[config.mk]
export PLATFORM = asap7
export DESIGN_NAME = dmem_responder
export DESIGN_NICKNAME = d
export VERILOG_FILES = /design/src/rtl/dmem_pkg.sv /design/src/rtl/dmem_ram.sv /design/src/rtl/dmem_responder.sv
export SDC_FILE = /design/constraint.sdc
export NUM_CORES = 1
export LEC_CHECK = 0
export BUFFER_PORTS_ARGS = -buffer_cell BUFx2_ASAP7_75t_R
export CORE_MARGIN = 1
export CORE_UTILIZATION = 30
export CORNER = BC
export DETAILED_ROUTE_END_ITERATION = 7
export SKIP_LAST_GASP = 1
export SLEW_MARGIN = 15
export SYNTH_ARGS = -nofsm -noshare
export SYNTH_HDL_FRONTEND = slang
export SYNTH_HIERARCHICAL = 1
export SYNTH_MINIMUM_KEEP_SIZE = 0
export SYNTH_SLANG_ARGS = --single-unit
export TNS_END_PERCENT = 5
[constraint.sdc]
# times in ps, capacitances in fF
create_clock -name clk -period 735 [get_ports clk]
set_clock_uncertainty 5 [all_clocks]
set_input_delay 73.5 -clock clk [delete_from_list [all_inputs] [get_ports clk]]
set_output_delay 73.5 -clock clk [all_outputs]
set_load 5 [all_outputs]
[src/rtl/dmem_pkg.sv]
// Shared types and constants for the data-memory responder.
// Used by dmem_ram and dmem_responder.
package dmem_pkg;

  localparam int BE_W   = 4;
  localparam int DATA_W = 32;
  localparam int CNT_W  = 4;

  typedef enum logic [1:0] {
    IDLE = 2'd0,
    WAIT = 2'd1,
    RESP = 2'd2
  } dmem_state_t;

  function automatic logic [DATA_W-1:0] be_merge(
    input logic [DATA_W-1:0] old_w,
    input logic [DATA_W-1:0] new_w,
    input logic [BE_W-1:0]   be
  );
    logic [DATA_W-1:0] r;
    r = old_w;
    for (int i = 0; i < BE_W; i++)
      if (be[i]) r[8*i +: 8] = new_w[8*i +: 8];
    return r;
  endfunction

endpackage

[src/rtl/dmem_ram.sv]
// Word RAM with per-byte write enable and combinational read.
// Contents are not reset.
module dmem_ram
  import dmem_pkg::*;
#(
  parameter int DEPTH = 32,
  parameter int AW    = $clog2(DEPTH)
) (
  input  logic              clk,
  input  logic              we,
  input  logic [AW-1:0]     idx,
  input  logic [DATA_W-1:0] wdata,
  input  logic [BE_W-1:0]   be,
  output logic [DATA_W-1:0] rdata
);

  logic [DATA_W-1:0] mem [DEPTH];

  always_ff @(posedge clk) begin
    if (we) begin
      for (int i = 0; i < BE_W; i++)
        if (be[i]) mem[idx][8*i +: 8] <= wdata[8*i +: 8];
    end
  end

  assign rdata = mem[idx];

endmodule

[src/rtl/dmem_responder.sv]
// Multi-cycle data-memory responder with programmable wait states.
// Optional MMIO output register enabled by DMEM_MMIO_EN.
module dmem_responder
  import dmem_pkg::*;
#(
  parameter int          DEPTH       = 32,
  parameter int          WAIT_CYCLES = 2,
  parameter logic [31:0] MMIO_ADDR   = 32'hFFFF_FFF0
) (
  input  logic              clk,
  input  logic              reset,
  input  logic              req_valid,
  output logic              req_ready,
  input  logic              req_we,
  input  logic [31:0]       req_addr,
  input  logic [DATA_W-1:0] req_wdata,
  input  logic [BE_W-1:0]   req_be,
  output logic              rsp_valid,
  input  logic              rsp_ready,
  output logic [DATA_W-1:0] rsp_rdata,
  output logic              rsp_err,
  output logic [DATA_W-1:0] mmio_out
);

  localparam int AW = $clog2(DEPTH);
  localparam logic [31:0] RAM_BYTES = 32'(DEPTH * 4);
  localparam logic [CNT_W-1:0] CNT_INIT =
    (WAIT_CYCLES > 0) ? CNT_W'(WAIT_CYCLES - 1) : '0;

  dmem_state_t state, nxt;
  logic [CNT_W-1:0] cnt;
  logic accept, go_resp;

  logic              l_we;
  logic [31:0]       l_addr;
  logic [DATA_W-1:0] l_wdata;
  logic [BE_W-1:0]   l_be;

  logic              c_we;
  logic [31:0]       c_addr;
  logic [DATA_W-1:0] c_wdata;
  logic [BE_W-1:0]   c_be;

  logic aligned, in_ram, mmio_hit, err;
  logic ram_we, mmio_we;
  logic [DATA_W-1:0] ram_rd, mmio_q;

  assign accept = req_valid && req_ready;

  // With zero wait states the commit happens on the accept edge itself.
  assign c_we    = (WAIT_CYCLES == 0) ? req_we    : l_we;
  assign c_addr  = (WAIT_CYCLES == 0) ? req_addr  : l_addr;
  assign c_wdata = (WAIT_CYCLES == 0) ? req_wdata : l_wdata;
  assign c_be    = (WAIT_CYCLES == 0) ? req_be    : l_be;

  always_ff @(posedge clk) begin
    if (reset) state <= IDLE;
    else       state <= nxt;
  end

  always_comb begin
    nxt     = state;
    go_resp = 1'b0;
    unique case (state)
      IDLE: if (accept) begin
        if (WAIT_CYCLES == 0) begin
          nxt     = RESP;
          go_resp = 1'b1;
        end else begin
          nxt = WAIT;
        end
      end
      WAIT: if (cnt == '0) begin
        nxt     = RESP;
        go_resp = 1'b1;
      end
      RESP: if (rsp_ready) nxt = IDLE;
      default: nxt = IDLE;
    endcase
  end

  always_comb begin
    req_ready = (state == IDLE) && !reset;
    rsp_valid = (state == RESP);
  end

  always_ff @(posedge clk) begin
    if (reset) begin
      cnt <= '0;
    end else if (accept) begin
      cnt <= CNT_INIT;
    end else if (state == WAIT && cnt != '0) begin
      cnt <= cnt - 1'b1;
    end
  end

  always_ff @(posedge clk) begin
    if (accept) begin
      l_we    <= req_we;
      l_addr  <= req_addr;
      l_wdata <= req_wdata;
      l_be    <= req_be;
    end
  end

  assign aligned = (c_addr[1:0] == 2'b00);
  assign in_ram  = (c_addr < RAM_BYTES);
`ifdef DMEM_MMIO_EN
  assign mmio_hit = aligned && (c_addr == MMIO_ADDR);
`else
  assign mmio_hit = 1'b0;
`endif
  assign err = !aligned || (!in_ram && !mmio_hit);

  assign ram_we  = go_resp && !reset && c_we && !err && !mmio_hit;
  assign mmio_we = go_resp && !reset && c_we && mmio_hit;

  dmem_ram #(.DEPTH(DEPTH)) u_ram (
    .clk   (clk),
    .we    (ram_we),
    .idx   (c_addr[AW+1:2]),
    .wdata (c_wdata),
    .be    (c_be),
    .rdata (ram_rd)
  );

`ifdef DMEM_MMIO_EN
  always_ff @(posedge clk) begin
    if (reset)        mmio_q <= '0;
    else if (mmio_we) mmio_q <= be_merge(mmio_q, c_wdata, c_be);
  end
`else
  assign mmio_q = '0;
`endif
  assign mmio_out = mmio_q;

  always_ff @(posedge clk) begin
    if (reset) begin
      rsp_rdata <= '0;
      rsp_err   <= 1'b0;
    end else if (go_resp) begin
      rsp_err <= err;
      if (err || c_we)   rsp_rdata <= '0;
      else if (mmio_hit) rsp_rdata <= mmio_q;
      else               rsp_rdata <= ram_rd;
    end
  end

endmodule
==> flow_summary.ini, run 1 <==
[routing]
viasPerCell = 8.07
ant_nets = 0
dr.pass1.iters = 5
drc = 0
routed_wl_um = 17900
wl_per_cell_um = 2.90
vias = 49900
drtIter0Drc = 1258

[placed_design]
place_hpwl_um = 11100
gp_congestion = 0.557
dp_slack_ps = 244
placed_area_um2 = 728
port_buffers = 107

[critical_path]
r2r-start = c_addr[1]
rr_worst_depth = 8
reg2reg_to = u_ram/mem[21][23]
critPathKind = reg2reg
crit_path_end_kind = register
worstPathArrival_ps = 573
start_kind = register
cp.required_ps = 800
cp_max_fo = 38
endpoint = u_ram/mem[21][23]
crit_start = c_addr[1]
ff2ff_setup_slack_ps = 227

[yosys]
syn_area_um2 = 744
synth.avg_cell_area_um2 = 0.126
ys_types = 34
yosysWarnings = 33
synth_top_area_share_pct = 44.4
ys_seq_elements = 1132
yosysTopAreaCell = DFFHQNx1
synth.area.top_cells = DFFHQNx1, NAND2x1, AO21x1
ys_seq_area_share_pct = 44.4
synth_cells = 5911

[cells_and_area]
final_cell_mix = DFFHQNx1, NAND2x1, AO21x1, INVx1, OA211x2
syn2layout_area_growth_pct = 3.06
final_net_count = 5750
drive_above_1_share_pct = 22.0
design_area_um2 = 766
n_antenna_cell = 0
final_common_cell = DFFHQNx1

[floorplan]
dieHeight_um = 51.8
start_util_pct = 30.1
die_area_um2 = 2680
coreArea_um2 = 2470
io_pins = 140
die_w_um = 51.8
fp-row-count = 184

[sta]
fmax_mhz = 1970
tightest_slew_ps = 249
period_minus_slack_ps = 508
setup_ws_ps = 227
setup_viol = 0
rsz0062_at_grt = no
period_share_pct = 69.1
relSlewSlack_pct = 22.2
setup_tns_ps = 0
hold_violations = 0
finalMaxSlewViolations = 0

[hold_path]
hp-class = in2reg

[clocking]
insertion_delay_ps = 79
postCtsSetupBuffers = 0
cts-root-buf = BUFx16f
cts_buffer_depth = 3
htreeDepth = 2
cts_tree = done
cts_buffers = 59
clkSlewWorstSetupHoldPaths_ps = 14
clock_sinks = 1132

[pwr]
total_leakage_power_nw = 548
vdd_ir_drop_max_uv = 2960
power.density_nw_per_um2 = 7070

[grt]
grt_overflow = 0
grt_pass1_wl_um = 25900
grt_use_total_pct = 7.70
grt_pass1_vias = 42900
grt_max_degree = 104

[run_status]
status = completed

[run]
max_cap_viol_count = 0
[synth_stat cells]
cell type / n
BUFx6f: 7
NAND2x1: 909
OR3x1: 2
AND3x2: 3
NOR2x2: 2
AND5x1: 35
AOI21x1: 1
INVx2: 6
BUFx3: 93
TIELOx1: 1
BUFx4f: 9
OR5x1: 1
BUFx5: 2
AOI221x1: 1
AO22x2: 5
AO22x1: 27
AND3x1: 417
AND4x2: 4
DFFHQNx1: 1132
NAND2x2: 10
OR4x1: 163
NOR2x1: 353
BUFx12f: 2
AND2x4: 10
AND4x1: 24
OA211x2: 512
INVx1: 594
AND2x2: 66
AND5x2: 1
AO21x1: 778
XNOR2x2: 1
OA21x2: 317
BUFx2: 422
OR2x2: 1
[per-stage QoR]
stage | total power [mW] | util [%] | hold slack [ps] | std cells
finish | 5.42 | 31.0 | 14.9 | 6185
detailed placement | 3.34 | 29.5 | 39.5 | 6012
floorplan | 3.24 | - | 35.5 | 5942
global route | 5.53 | 31.0 | 4.34 | 6185
global placement | 3.34 | 29.5 | 39.5 | 6012
CTS | 5.43 | 31.0 | 0.0141 | 6185
[cell families (layout without fill, tap and decap cells)]
logic type / after synthesis / in the layout / synth area share, %
and+or+nand+nor: 2001 / 2001 / 24.3
AOI/OAI and AO/OA: 1641 / 1641 / 22.2
buffers and inverters: 1135 / 917 / 9.15
DFF: 1132 / 1132 / 44.4
other: 1 / 32 / 0.00588
xor gates and xnor gates: 1 / 1 / 0.0216
[worst min path at each step]
| stage | startpoint | endpoint | slack, ps | depth (start not counted) |
|---|---|---|---|---|
| finish | req_wdata[24] | c_wdata[24] | 15 | 3 |
| global route | req_wdata[21] | c_wdata[21] | 4 | 3 |
| CTS | req_wdata[22] | c_wdata[22] | 0.01 | 3 |
| detailed placement | u_ram/mem[20][12] | u_ram/mem[20][12] | 39 | 2 |
| global placement | u_ram/mem[17][8] | u_ram/mem[17][8] | 40 | 2 |
| floorplan | rsp_err | rsp_err | 36 | 1 |
[flip-flops by register name, indices dropped and copies added (netlist names)]
signal	flops
c_be	4
c_wdata	32
state	2
rsp_rdata	32
rsp_err	1
cnt	4
u_ram/mem	1024
c_addr	32
c_we	1
[cell type report]
class	count	area, um^2
fillers	10700	1700
multi-input cells	3643	345
flip-flops and latches	1132	330
clock buffers	96	32.2
inverters	600	26.4
repair buffers	209	16.4
well taps	461	13.4
tie cells	32	1.40
clock inverters	12	0.948
[layer usage]
metal	vias up	share of wire [%]	global-route usage (%)	routed length, um
M1	19200	-	-	-
M2	27900	42	19.1	7610
M3	2499	49	15.8	8720
M4	207	7.4	1.51	1330
M5	0	1.6	0.951	287
M6	0	0	0	0
M7	-	0	0	0
[what timing repair did]
item / CTS / global route
hold buffers: 65 / 0
endpoints found under the hold margin: 41 / 0
setup endpoints to repair: 0 / 0
resized for setup: 0 / 0
[report_power, final]
group / switching, mW / internal, mW
Combinational: 0.638 / 0.237
Clock: 0.845 / 1.31
Sequential: 0.0222 / 2.37
[critical path: stages, from the launching register on]
cell and delay (ps):
DFFHQNx1 41, AND4x1 24, AND5x1 111, AND2x2 29
AND4x2 47, AND4x1 115, BUFx3 45, NAND2x1 23
AO21x1 25
Power figures use the tool's default switching activity.
==> run 2, diff against run 1 <==
==> constraint.sdc (replaced) <==
# times in ps, capacitances in fF
create_clock -name clk -period 500 [get_ports clk]
set_clock_uncertainty 5 [all_clocks]
set_input_delay 50 -clock clk [delete_from_list [all_inputs] [get_ports clk]]
set_output_delay 50 -clock clk [all_outputs]
set_load 5 [all_outputs]
==> run 2 against run 1 <==
Compared with the run above: total power increased by 50%; register-to-register slack got worse by 130 ps; combinational power is 55% higher; cell area increased by 2.2%; critical path type unchanged; critical endpoint is now rsp_rdata[28].
==> flow_summary.ini, run 2 (synthesis results as in run 1) <==
[critical_path]
reg2reg_to = rsp_rdata[28]
start_kind = register
worstPathArrival_ps = 470
r2r-start = c_addr[6]
cp.required_ps = 570
cp_max_fo = 32
rr_worst_depth = 8
crit_path_end_kind = register
critPathKind = reg2reg
ff2ff_setup_slack_ps = 100

[routing]
drc = 0
wl_per_cell_um = 2.91
dr.pass1.iters = 4
viasPerCell = 8.01
vias = 51100
routed_wl_um = 18600
ant_nets = 0
drtIter0Drc = 1355

[pwr]
total_leakage_power_nw = 560
power.density_nw_per_um2 = 10400
vdd_ir_drop_max_uv = 6480

[grt]
grt_pass1_vias = 44400
grt_use_total_pct = 7.98
m2_usage_pct = 19.8
use_m4_pct = 1.55
busiest_layer = M2
grt_util_m3_pct = 16.4
grt_max_degree = 68
grt_pass1_wl_um = 26800
grt_overflow = 0

[clocking]
cts_buffer_depth = 3
htreeDepth = 2
clock_sinks = 1132
clkSlewWorstSetupHoldPaths_ps = 14
cts_buffers = 59
cts_tree = done
insertion_delay_ps = 87
postCtsSetupBuffers = 0
ctsResizeCount = 0
cts-root-buf = BUFx16f

[cells_and_area]
final_net_count = 5946
largest_register_ffs = 1024
final_cell_mix = DFFHQNx1, NAND2x1, AO21x1, INVx1, OA211x2
syn2layout_area_growth_pct = 5.34
n_antenna_cell = 0
seq_area_um2 = 330
finish.utilization_pct = 31.7
multiInputGateArea_um2 = 345
top_register = u_ram/mem
nFillCells = 10800
drive_above_1_share_pct = 24.6
final_common_cell = DFFHQNx1
fin_cells = 6383

[hold_path]
worstHoldEndpoint = c_addr[5]
whs_path_depth = 4
worstHoldStart = req_addr[5]
hp-class = in2reg

[sta]
finalMaxSlewViolations = 0
setup_viol = 0
rsz0062_at_grt = no
fmax_mhz = 2500
setup_ws_ps = 100
relSlewSlack_pct = 21.2
period_minus_slack_ps = 400
period_share_pct = 80.0
hold_violations = 0
setup_tns_ps = 0
tightest_slew_ps = 252

[placed_design]
port_buffers = 107
dp.cells = 6058
dp_slack_ps = 107
gp_congestion = 0.561
place_hpwl_um = 11500

[floorplan]
start_util_pct = 30.1
dieHeight_um = 51.8
coreArea_um2 = 2470
io_pins = 140
fp-row-count = 184
die_area_um2 = 2680
die_w_um = 51.8

[run_status]
status = completed

[run]
max_cap_viol_count = 0
==> run 2: cell count changes in the layout (fill, tap and decap cells not counted), sizes merged <==
cell / delta
BUF: +199
INV: -2
CKINVDC: +1
==> run 2: where the power goes <==
group	total, mW	internal [mW]	switching (mW)
registers	3.50	3.48	0.0246
clock network	3.26	1.99	1.27
logic	1.36	0.405	0.958
total	8.13	5.88	2.25
==> run 2: metrics by stage <==
stage | instance area [um^2] | hold slack (ps) | power (mW)
6_report | 783 | 10.5 | 8.13
5_1_grt | 783 | 5.09 | 8.29
4_1_cts | 783 | 0.0710 | 8.15
3_5_place_dp | 733 | 37.9 | 4.93
3_3_place_gp | 733 | 37.6 | 4.93
2_1_floorplan | 745 | 35.5 | 4.77
==> run 2: final cells by class <==
class / instances / area share (%)
tie cells: 32 / 0.179
inverters: 600 / 3.37
flip-flops and latches: 1132 / 42.1
well taps: 461 / 1.72
clock buffers: 99 / 4.25
multi-input cells: 3643 / 44.1
repair buffers: 405 / 4.07
clock inverters: 11 / 0.173
==> run 2: routing by layer <==
metal	share of wire (%)	wire length [um]
M7	0	0
M6	0	0
M5	1.4	258
M4	7.8	1450
M3	49	9030
M2	42	7830
==> run 2: timing repair <==
| action | 4_1_cts | 5_1_grt |
|---|---|---|
| hold endpoints to repair | 76 | 0 |
| hold buffers | 215 | 0 |
| setup endpoints to repair | 0 | 0 |
==> run 2: critical path, stage by stage (launching register included) <==
cell      delay [ps]
DFFHQNx1          35
INVx1             65
NOR2x1            28
AND3x1            83
OA211x2           65
OR4x1             31
OR4x1             28
AND5x1            16
AO22x2            18
==> run 2: worst max-delay path by stage <==
stage	from	end	slack [ps]	depth (start not counted)
final	c_addr[6]	rsp_rdata[28]	100	8
after global routing	c_addr[5]	rsp_rdata[11]	92	8
after CTS	c_addr[6]	rsp_rdata[10]	109	8
after detailed placement	c_addr[5]	rsp_rdata[13]	107	8
after global placement	c_addr[5]	rsp_rdata[13]	105	8
after floorplan	cnt[1]	u_ram/mem[6][14]	148	12
==> run 3, diff against run 2 <==
--- a/config.mk
+++ b/config.mk
@@ -5,6 +5,7 @@
 export SDC_FILE = /design/constraint.sdc
 export NUM_CORES = 1
 export LEC_CHECK = 0
+export ABC_AREA = 1
 export BUFFER_PORTS_ARGS = -buffer_cell BUFx2_ASAP7_75t_R
 export CORE_MARGIN = 1
 export CORE_UTILIZATION = 30
==> constraint.sdc (replaced) <==
# times in ps, capacitances in fF
create_clock -name clk -period 410 [get_ports clk]
set_clock_uncertainty 5 [all_clocks]
set_input_delay 41 -clock clk [delete_from_list [all_inputs] [get_ports clk]]
set_output_delay 41 -clock clk [all_outputs]
set_load 5 [all_outputs]
==> run 3 against run 2 <==
Compared with the run above: the flow now finishes with violations (negative setup slack); non-clock buffer count rose by 104; cell area rose by 16%; worst setup slack got worse by 100 ps; sequential share of layout area fell by 5.7 points; sequential power rose by 22%; total power rose by 35%; sequential cell count did not move; first-iteration DRC count fell by 37%; clock-buffer cell count fell by 1; via count rose by 9.3%; critical path type unchanged; largest cell class unchanged.
==> flow_summary.ini, run 3 <==
[critical_path]
critPathKind = reg2reg
worstPathArrival_ps = 469
start_kind = register
crit_path_end_kind = register
cp_max_fo = 113
cp.required_ps = 467

[cells_and_area]
fin_cells = 7894
syn2layout_area_growth_pct = 3.42
final_net_count = 7319
drive_above_1_share_pct = 20.5
design_area_um2 = 906
largest_register_ffs = 1024
nFillCells = 13100
final_cell_mix = NAND2x1, DFFHQNx1, INVx1, OA21x2, AOI21x1
top_register = u_ram/mem
n_antenna_cell = 0
final_common_cell = NAND2x1

[pwr]
pwr-share-comb_pct = 24.2
total_leakage_power_nw = 648
p_sw_mw = 3.47
pwr-share-seq_pct = 39.1
vdd_ir_drop_max_uv = 4910
switching_share_pct = 31.7
p_clk_share_pct = 36.7
total_power_mw = 10.9
power.density_nw_per_um2 = 12100
p_int_mw = 7.47

[run_status]
violations = negative setup slack
status = finished with violations

[routing]
viasPerCell = 7.08
m4_length_um = 1150
drtIter0Drc = 857
vias = 55900
wl_m3_um = 9380
routed_wl_um = 19500
dr.pass1.iters = 6
wl_per_cell_um = 2.47
wl_m2_um = 8620
drc = 0
ant_nets = 0

[grt]
grt_pass1_wl_um = 28900
grt_pass1_vias = 50100
grt_use_total_pct = 7.23
grt_max_degree = 114
grt_overflow = 0

[placed_design]
dp_slack_ps = 44.4
port_buffers = 107
dp.cells = 7507
place_hpwl_um = 12800
placed_area_um2 = 851
gp_congestion = 0.554

[sta]
tightest_slew_ps = 288
relSlewSlack_pct = 10.1
period_share_pct = 101
period_minus_slack_ps = 412
setup_viol = 6
hold_violations = 0
fmax_mhz = 2430
setup_ws_ps = -2.33
finalMaxSlewViolations = 0
rsz0062_at_grt = no

[yosys]
synth-main-ff-cell = DFFHQNx1
synth.area.top_cells = DFFHQNx1, NAND2x1, OA21x2
synth_most_common_cell = NAND2x1
ys_seq_elements = 1132
synth_top_area_share_pct = 37.7
synth.avg_cell_area_um2 = 0.120
yosysWarnings = 33
synth_cells = 7304
ys_seq_area_share_pct = 37.7
synthTopCellsByCount = NAND2x1, DFFHQNx1, INVx1
async_flop_share_pct = 0
syn_area_um2 = 876
yosysTopAreaCell = DFFHQNx1
ys_types = 31

[clocking]
cts_tree = done
ctsResizeCount = 0
clkSlewWorstSetupHoldPaths_ps = 16
cts-root-buf = BUFx16f
insertion_delay_ps = 82
cts_buffers = 58
cts_buffer_depth = 3
htreeDepth = 2
clock_sinks = 1132

[hold_path]
hp-class = in2reg

[floorplan]
start_util_pct = 30.2
die_w_um = 56.0
fp-row-count = 199
coreArea_um2 = 2900
io_pins = 140
die_area_um2 = 3140
dieHeight_um = 56.0

[run]
max_cap_viol_count = 0
-- run 3: cell count changes in the layout (fill, tap and decap cells not counted), moves of 164 or more --
cell	before	now
AND3x1	415	200
AO21x1	778	231
AOI21x1	1	545
INVx1	593	971
NAND2x1	909	1971
OA211x2	512	0
OA21x2	317	670
OAI21x1	0	485
OR2x2	1	165
-- run 3: area by class of cell --
cell class / instances / area, um^2 / area share [%]
repair buffers: 509 / 41.2 / 4.55
flip-flops and latches: 1132 / 330 / 36.4
inverters: 980 / 43.3 / 4.78
multi-input cells: 4533 / 438 / 48.3
clock inverters: 11 / 1.37 / 0.151
well taps: 599 / 17.5 / 1.93
tie cells: 32 / 1.40 / 0.154
clock buffers: 98 / 33.5 / 3.70
-- run 3: timing repair --
| item | in CTS | in global routing |
|---|---|---|
| setup endpoints to repair | 0 | 157 |
| endpoints found under the hold margin | 82 | 0 |
| setup buffers | 0 | 3 |
| hold buffers | 275 | 0 |
-- run 3: critical path, cell delays in order (launching register included) --
cell and delay, ps:
DFFHQNx1 42, INVx3 25, BUFx24 45, NOR2x2 22, BUFx6f 20, BUFx6f 19
AND3x1 69, NAND2x1 16, OAI21x1 8
-- run 3: per-layer routing --
layer	track usage [%]	vias to the layer above	share of wire (%)
M1	-	22300	-
M2	18.4	31200	44
M3	14.7	2122	48
M4	1.04	210	5.9
M5	0.955	0	1.7
M6	0	0	0
M7	0	-	0
-- run 3: kinds of logic after synthesis --
family	after synthesis	synth area share, %
simple gates	2600	26.1
compound gates	1932	23.8
buf+inv	1638	12.4
flops	1132	37.7
xor+xnor	1	0.0183
other cells	1	0.00499
-- run 3: worst paths after layout --
kind                                        start                end  slack, ps  cells past startpoint
worst max-delay path                    c_addr[2]   u_ram/mem[22][3]         -2                      8
worst min-delay path                    req_valid         c_wdata[1]         16                      3
worst max register to register          c_addr[2]   u_ram/mem[22][3]         -2                      8
worst min register to register  u_ram/mem[22][22]  u_ram/mem[22][22]         30                      1
-- run 3: per-stage QoR --
step                      util (%)  hold slack [ps]  TNS (ps)
after floorplan                  -             28.7         0
after global placement        29.3             29.5         0
after detailed placement      29.3             29.7         0
after CTS                     31.2           0.0243         0
after global routing          31.2             9.17         0
final                         31.2             16.1     -7.28
-- run 3: power groups by stage --
stage	registers, mW	clock network, mW	logic (mW)
2_1_floorplan	4.42	0	2.21
5_1_grt	4.28	4.16	2.75
6_report	4.28	4.02	2.65
3_5_place_dp	4.43	0	2.52
4_1_cts	4.28	4.04	2.62
3_3_place_gp	4.43	0	2.52
